===== src/rtl/timer_ctrl.sv =====
// timer_ctrl: down-counting timer sequencer (off / one-shot / periodic / PWM) with
// shadow+active config banks. Define TIMER_PRESCALE_EN to include the clock prescaler.
module timer_ctrl #(
    parameter int WIDTH      = 32,
    parameter int PRESCALE_W = 8
) (
    input  logic                  clk,
    input  logic                  rst_n,
    input  logic                  cfg_wr,
    input  logic [1:0]            cfg_mode,
    input  logic [WIDTH-1:0]      cfg_reload,
    input  logic [WIDTH-1:0]      cfg_compare,
    input  logic [PRESCALE_W-1:0] cfg_prescale,
    input  logic                  start,
    input  logic                  stop,
    input  logic                  irq_clr,
    output logic [WIDTH-1:0]      count,
    output logic                  busy,
    output logic                  done,
    output logic                  expire,
    output logic                  irq,
    output logic                  pwm_out
);

    typedef enum logic [1:0] {IDLE, RUN, DONE} state_t;

    typedef enum logic [1:0] {
        MODE_OFF      = 2'b00,
        MODE_ONESHOT  = 2'b01,
        MODE_PERIODIC = 2'b10,
        MODE_PWM      = 2'b11
    } mode_t;

    typedef struct packed {
        mode_t            mode;
        logic [WIDTH-1:0] reload;
        logic [WIDTH-1:0] compare;
    } cfg_t;

    state_t state;
    cfg_t   shadow;
    cfg_t   active;
    logic   tick;
    logic   start_ok;
    logic   wrap;
    logic   load_active;

    assign busy = (state == RUN);
    assign done = (state == DONE);

    // stop beats start; an unconfigured (off or zero-reload) timer never starts.
    assign start_ok = start && !stop && (active.mode != MODE_OFF) && (active.reload != '0);

    assign wrap        = (state == RUN) && !stop && tick && (count == '0)
                         && (active.mode != MODE_ONESHOT);
    assign load_active = (state != RUN) || wrap;

`ifdef TIMER_PRESCALE_EN
    logic [PRESCALE_W-1:0] shadow_prescale;
    logic [PRESCALE_W-1:0] active_prescale;
    logic [PRESCALE_W-1:0] psc;

    assign tick = (psc == active_prescale);

    always_ff @(posedge clk or negedge rst_n) begin
        if (!rst_n) begin
            shadow_prescale <= '0;
            active_prescale <= '0;
            psc             <= '0;
        end else begin
            if (cfg_wr)      shadow_prescale <= cfg_prescale;
            if (load_active) active_prescale <= shadow_prescale;
            // Held at zero outside RUN, so every entry into RUN starts a fresh divide.
            psc <= (state == RUN && !tick) ? psc + PRESCALE_W'(1) : '0;
        end
    end
`else
    logic unused_prescale;

    assign tick            = 1'b1;
    assign unused_prescale = ^cfg_prescale;
`endif

    // NOTE: every register here uses <= so all updates see pre-edge values of the others.
    always_ff @(posedge clk or negedge rst_n) begin
        if (!rst_n) begin
            state   <= IDLE;
            count   <= '0;
            shadow  <= '0;
            active  <= '0;
            expire  <= 1'b0;
            pwm_out <= 1'b0;
        end else begin
            expire <= 1'b0;
            if (cfg_wr) begin
                shadow <= '{mode: mode_t'(cfg_mode), reload: cfg_reload, compare: cfg_compare};
            end
            if (load_active) active <= shadow;
            pwm_out <= (state == RUN) && (active.mode == MODE_PWM) && (count > active.compare);

            case (state)
                IDLE: begin
                    if (start_ok) begin
                        state <= RUN;
                        count <= active.reload;
                    end
                end
                RUN: begin
                    if (stop) begin
                        state <= IDLE;
                    end else if (tick) begin
                        if (count != '0) begin
                            count <= count - WIDTH'(1);
                        end else if (active.mode == MODE_ONESHOT) begin
                            state  <= DONE;
                            expire <= 1'b1;
                        end else if (shadow.mode == MODE_OFF) begin
                            // Reprogrammed to off while running: retire quietly at the wrap.
                            state <= IDLE;
                        end else begin
                            count  <= shadow.reload;
                            expire <= 1'b1;
                        end
                    end
                end
                DONE: begin
                    if (stop) begin
                        state <= IDLE;
                    end else if (start_ok) begin
                        state <= RUN;
                        count <= active.reload;
                    end
                end
                default: state <= IDLE;
            endcase
        end
    end

    // Set has priority so an expiry landing on a clear is never lost.
    always_ff @(posedge clk or negedge rst_n) begin
        if (!rst_n)       irq <= 1'b0;
        else if (expire)  irq <= 1'b1;
        else if (irq_clr) irq <= 1'b0;
    end

endmodule


===== config.mk =====
export PLATFORM = asap7
export DESIGN_NAME = timer_ctrl
export DESIGN_NICKNAME = d
export VERILOG_FILES = /design/src/rtl/timer_ctrl.sv
export SDC_FILE = /design/constraint.sdc
export NUM_CORES = 1
export LEC_CHECK = 0
export ABC_AREA = 1
export BUFFER_PORTS_ARGS = -buffer_cell BUFx4_ASAP7_75t_R
export CAP_MARGIN = 5
export CORE_AREA = 1 1 22.4 18.3
export CORNER = TC
export DETAILED_ROUTE_END_ITERATION = 10
export DIE_AREA = 0 0 23.4 19.3
export PLACE_DENSITY = 0.72
export REMOVE_ABC_BUFFERS = 1
export SKIP_CTS_REPAIR_TIMING = 1
export SYNTH_ARGS = -nofsm -noshare
export SYNTH_HDL_FRONTEND = slang
export SYNTH_SLANG_ARGS = --single-unit
export TNS_END_PERCENT = 50

===== constraint.sdc =====
# times in ps, capacitances in fF
create_clock -name clk -period 680 [get_ports clk]
set_clock_uncertainty 10 [all_clocks]
set_input_delay 34 -clock clk [delete_from_list [all_inputs] [get_ports clk]]
set_output_delay 34 -clock clk [all_outputs]
set_load 1 [all_outputs]

==> run_results.csv, run 1 <==
group,metric,value,unit
outcome,outcome,"complete, no violations",
sta,relSlewSlack,5.36,%
pwr,combPwrFrac,48.2,%
clock_network,clk_latency,82,ps
logic_synthesis,synth_most_common_cell,"INVx1",
die,die-area,452,sq um
final_layout,nets,1692,
die,die_x,23.4,um
logic_synthesis,synthArstFlopShare,100,%
final_layout,final_util,55.9,%
sta,finalHoldViolCount,0,
final_layout,instances_no_fill,1751,
detailed_routing,via_per_inst,6.64,
critical_path,crit_path_top_delay_cell,"DFFASRHQNx1",
pwr,ir_drop,3.61,mV
logic_synthesis,syn_area,166,sq um
sta,fin_ws,136,ps
sta,rsz0062_at_grt,"false",
logic_synthesis,yosysTopAreaCellShare,38.7,%
detailed_routing,drc,0,
clock_network,cts_tree,"done",
logic_synthesis,syn_inst,1204,
detailed_routing,num_vias,11600,
logic_synthesis,synth.distinct_cells,36,
detailed_routing,first_pass_iters,4,
die,die_h,19.3,um
pwr,clkPwrFrac,22.8,%
global_routing,grt_pass1_vias,10100,
logic_synthesis,yosysWarnings,1,
clock_network,clk_pin_slew,15,ps
sta,fin_crit_sh,80.1,%
clock_network,cts_root_buf,"BUFx8",
placed_design,dp_hpwl,2260,um
critical_path,cp_common_cell,"NOR2x2",
final_layout,fillers,1886,
final_layout,drive_gt1_share,28.4,%
placed_design,dp_slack,151,ps
placed_design,globalplace.congestion,0.558,
detailed_routing,antenna_left,0,
sta,setup_viol,0,
logic_synthesis,synth_area_leaders,"DFFASRHQNx1 (39%), NOR2x1 (9.5%), AOI21x1 (7.5%), NOR2x2 (7.3%), NAND3x1 (6.3%)",
die,coreArea,363,sq um
sta,fmax,1.84,GHz
logic_synthesis,synth.largest_area_cell,"DFFASRHQNx1",
die,start_util,45.6,%
critical_path,required,724,ps
logic_synthesis,synthTopCellsByCount,"INVx1 (187), NOR2x1 (180), DFFASRHQNx1 (169), AOI21x1 (107), NAND2x1 (86)",
pwr,pwr-share-seq,29.0,%
clock_network,cts_buffers,17,
detailed_routing,wl_per_cell,1.94,um
pwr,p_sw,0.650,mW
critical_path,startpoint_type,"flop",
final_layout,antenna_cells,0,
clock_network,cts_buffer_depth,2,
logic_synthesis,ys.flop_type,"DFFASRHQNx1",
global_routing,grt_pass1_wl,5260,um
pwr,p_int,0.816,mW
clock_network,clkSinkCount,169,
clock_network,htree_levels,4,
sta,tightest_slew,303,ps
placed_design,place_inst,1549,
logic_synthesis,yosysSeqAreaShare,38.7,%
critical_path,end_kind,"flop",
pwr,leakage,133,nW
final_layout,multi_input_area,86.6,sq um
logic_synthesis,synth_area_per_cell,0.138,sq um
sta,period_minus_slack,544,ps
pwr,power_density,7230,nW/um^2
detailed_routing,routed_wl,3390,um
global_routing,grt_start_max_net_pins,132,
die,io_pins,117,
logic_synthesis,ys_ff_latch,169,
final_layout,ff_latch_area,64.1,sq um
worst_hold_path,holdCritPathClass,"in -> reg",
critical_path,crit_fanout,32,
critical_path,worst_ep_arrival_time,589,ps
placed_design,port_buffers,108,
critical_path,path_cells,"NAND2x2 > NOR2x2 > NAND2x2 > NOR2x2 > NAND3x1 > NOR2x2 > NAND3x2 > OAI21x1 > BUFx3 > AND2x4 > OAI21x1",
critical_path,crit_type,"reg -> reg",
job,maxCapViolations,0,
die,rows,63,
pwr,p_sw_share,44.3,%
detailed_routing,drt_iter0_drc,199,
global_routing,globalRouteOverflowTotal,0,
sta,finalMaxSlewViolations,0,
global_routing,gr-usage-all-layers,9.10,%
final_layout,area_growth,22.5,%
critical_path,critPathMaxStageDelay,85,ps
==> state kept, by name, summed over array words and instances, names as in the netlist <==
name,cells
irq,1
shadow,66
active,66
state,2
pwm_out,1
expire,1
count,32
==> placed cells by master (no fill, tap or decap), types with 15 or more instances in the layout <==
master and instances:
BUFx2 170, TIEHIx1 169, DFFASRHQNx1 169, AO21x1 77, NAND3x1 65, NOR2x1 180, NAND2x1 86, XOR2x2 20
OAI21x1 77, INVx1 186, OR3x1 15, BUFx16f 16, AOI21x1 107, BUFx4 107, NOR2x2 83
==> final cells by class <==
type | instances | area share, %
Inverter | 188 | 4.07
Clock buffer | 17 | 2.62
Multi-Input combinational cell | 775 | 42.7
Tie cell | 169 | 3.64
Clock inverter | 15 | 1.30
Tap cell | 126 | 1.81
Timing Repair Buffer | 292 | 12.3
Sequential cell | 169 | 31.6
==> power groups by stage <==
stage          Clock, mW  Sequential, mW  Combinational, mW
4_1_cts            0.339           0.425              0.689
3_5_place_dp           0           0.430              0.687
5_1_grt            0.349           0.430              0.743
6_report           0.335           0.425              0.706
3_3_place_gp           0           0.429              0.680
2_1_floorplan          0           0.431              0.577
==> logic make-up (layout without fill, tap and decap cells) <==
logic type,Yosys count,count (layout),synth area share (%)
simple gates,460,460,30.7
xor+xnor,22,22,2.13
flops,169,169,38.7
compound gates,292,292,19.4
other cells,1,169,0.0264
buf+inv,259,512,9.01
fa+ha+maj,1,1,0.0792
==> per-layer routing <==
metal | wire length, um | vias up | track usage (%)
M2 | 1380 | 6500 | 23.0
M7 | 0 | - | 0
M3 | 1610 | 621 | 17.0
M1 | - | 4431 | -
M6 | 0 | 0 | 0
M5 | 67 | 0 | 1.90
M4 | 334 | 78 | 2.74
==> worst paths after layout <==
kind	startpoint	to	slack, ps	depth (start not counted)
worst min register to register	shadow[7]	active[7]	58	3
min in group asynchronous	rst_n	active[7]	4	4
worst max-delay path	count[0]	count[14]	136	11
worst min-delay path	cfg_compare[12]	shadow[12]	3	4
max in group asynchronous	rst_n	count[0]	543	5
worst max register to register	count[0]	count[14]	136	11
==> through the flow <==
| step | power (mW) | hold slack (ps) | area [sq um] | setup TNS (ps) |
|---|---|---|---|---|
| after floorplan | 1.01 | 2.84 | 166 | -28499 |
| after global placement | 1.11 | 43.4 | 183 | 0 |
| after detailed placement | 1.12 | 43.6 | 183 | 0 |
| after CTS | 1.45 | -46.8 | 190 | 0 |
| after global routing | 1.52 | -0.849 | 203 | 0 |
| final | 1.47 | 3.40 | 203 | 0 |
==> critical path, delay by kind of cell (launching register included) <==
kind / cells / cell delay, ps
AO/OA/AOI/OAI: 2 / 51
flip-flops: 1 / 85
AND/OR/NAND/NOR: 8 / 302
buffers and inverters: 1 / 43
Note: power is estimated with default switching activity, not from simulation.
==> run 2, diff against run 1 <==
==> constraint.sdc (replaced) <==
# times in ps, capacitances in fF
create_clock -name clk -period 560 [get_ports clk]
set_clock_uncertainty 10 [all_clocks]
set_input_delay 28 -clock clk [delete_from_list [all_inputs] [get_ports clk]]
set_output_delay 28 -clock clk [all_outputs]
set_load 1 [all_outputs]
==> run 2 against run 1 <==
Cell area grew 1.3%. Clock power is 21% higher. Utilization up 0.71 points. Die area stayed put. Wire length increased by 1.5%. Power up 22%. Critical path type unchanged. Critical endpoint is now count[6]. Highest routed layer unchanged.
==> run_results.csv, run 2 (synthesis results as in run 1) <==
group,metric,value,unit
placed_design,dp_hpwl,2320,um
final_layout,ff_latch_area,64.1,sq um
detailed_routing,drt_iter0_drc,164,
final_layout,nets,1736,
detailed_routing,drc,0,
pwr,leakage,136,nW
global_routing,gr-usage-all-layers,9.06,%
clock_network,htree_levels,4,
global_routing,grt_pass1_vias,10200,
pwr,p_total,1.79,mW
critical_path,reg2regPathDepth,11,
detailed_routing,wl_per_cell,1.92,um
sta,finalMaxSlewViolations,0,
critical_path,critical_path_depth,11,
worst_hold_path,holdCritPathClass,"in -> reg",
global_routing,globalRouteOverflowTotal,0,
critical_path,end_kind,"flop",
critical_path,crit_type,"reg -> reg",
final_layout,fillers,1945,
placed_design,place_inst,1554,
die,rows,63,
final_layout,instances_no_fill,1795,
die,io_pins,117,
sta,fmax,2.01,GHz
clock_network,clk_latency,82,ps
final_layout,multi_input_area,86.6,sq um
final_layout,reg_top3,"active x66, shadow x66, count x32",
critical_path,r2r_slack,63,ps
final_layout,layout.cells.most_common,"BUFx2",
critical_path,startpoint_type,"flop",
detailed_routing,via_per_inst,6.53,
critical_path,worst_ep_arrival_time,540,ps
final_layout,area_growth,24.0,%
critical_path,required,603,ps
critical_path,worst-path-buf-inv,1,
sta,rsz0062_at_grt,"false",
die,die_h,19.3,um
pwr,ir_drop,3.93,mV
global_routing,grt_pass1_wl,5240,um
clock_network,cts_root_buf,"BUFx8",
critical_path,critPathMaxStageDelay,81,ps
sta,relSlewSlack,22.2,%
die,die_x,23.4,um
critical_path,crit_fanout,32,
critical_path,crit_path_top_delay_cell,"DFFASRHQNx1",
sta,fin_hold_ws,13.0,ps
placed_design,globalplace.congestion,0.563,
sta,tightest_slew,249,ps
sta,fin_crit_sh,88.8,%
sta,setup_viol,0,
detailed_routing,antenna_left,0,
detailed_routing,routed_wl,3440,um
sta,period_minus_slack,497,ps
job,maxCapViolations,0,
pwr,power_density,8740,nW/um^2
clock_network,cts_buffers,17,
final_layout,antenna_cells,0,
final_layout,drive_gt1_share,30.3,%
die,die-area,452,sq um
clock_network,cts_tree,"done",
critical_path,cp_top_family,"simple AND/OR/NAND/NOR gates",
die,coreArea,363,sq um
global_routing,grt_start_max_net_pins,132,
placed_design,port_buffers,108,
sta,fin_ws,62.9,ps
critical_path,path_cells,"NAND2x1 > NOR2x1 > NAND2x1 > NOR2x1 > NAND3x1 > NOR2x2 > NAND3x2 > BUFx3 > OAI21x1 > AND2x4 > OAI21x1",
sta,finalHoldViolCount,0,
clock_network,clkSinkCount,169,
clock_network,cts_buffer_depth,2,
final_layout,final_cell_mix,"BUFx2 (210), INVx1 (186), NOR2x1 (180)",
outcome,outcome,"complete, no violations",
final_layout,final_util,56.6,%
worst_hold_path,min_path_cells,5,
placed_design,dp_slack,80.5,ps
detailed_routing,first_pass_iters,4,
detailed_routing,num_vias,11700,
die,start_util,45.6,%
clock_network,clk_pin_slew,15,ps
run 2: cell count changes in the layout (fill, tap and decap cells not counted), moves of 2 or more:
cell | previous run | this run
CKINVDCx5p33 | 4 | 0
BUFx3 | 10 | 14
BUFx10 | 1 | 3
INVx3 | 0 | 4
BUFx8 | 1 | 5
INVx8 | 5 | 0
BUFx2 | 170 | 210
run 2: report_power, final:
group	internal (mW)	leakage (nW)	total (mW)	switching [mW]
Clock	0.249	10.9	0.407	0.158
Combinational	0.357	96.0	0.870	0.513
Sequential	0.421	29.3	0.518	0.0971
Total	1.03	136	1.79	0.768
run 2: path summary, 6_finish.rpt:
kind / start / to
max in group asynchronous: rst_n / count[9]
worst max register to register: count[12] / count[6]
worst min-delay path: cfg_reload[7] / shadow[39]
worst max-delay path: count[12] / count[6]
worst min register to register: expire / irq
min in group asynchronous: rst_n / shadow[65]
run 2: worst reg2reg max path, stage by stage, from the launching register on:
cell	delay (ps)
DFFASRHQNx1	81
NAND2x1	32
NOR2x1	32
NAND2x1	38
NOR2x1	32
NAND3x1	36
NOR2x2	24
NAND3x2	17
BUFx3	42
OAI21x1	25
AND2x4	53
OAI21x1	47
run 2: routing by layer:
layer  vias to the layer above  routed length, um  GRT usage (%)
M2                        6579               1400           22.6
M5                           0                 61           1.87
M1                        4519                  -              -
M4                          67                301           2.76
M7                           -                  0              0
M3                         550               1680           17.2
M6                           0                  0              0
run 2: per-stage QoR:
step | instance area, sq um | setup TNS, ps
after global placement | 183 | 0
after floorplan | 166 | -37968
after detailed placement | 183 | 0
after global routing | 205 | 0
final | 205 | 0
after CTS | 190 | 0
run 2: area by class of cell:
type,instances,area share (%)
well taps,126,1.79
inverters,188,4.02
multi-input cells,775,42.1
clock inverters,8,0.341
repair buffers,336,13.8
tie cells,169,3.60
flip-flops and latches,169,31.2
clock buffers,24,3.16
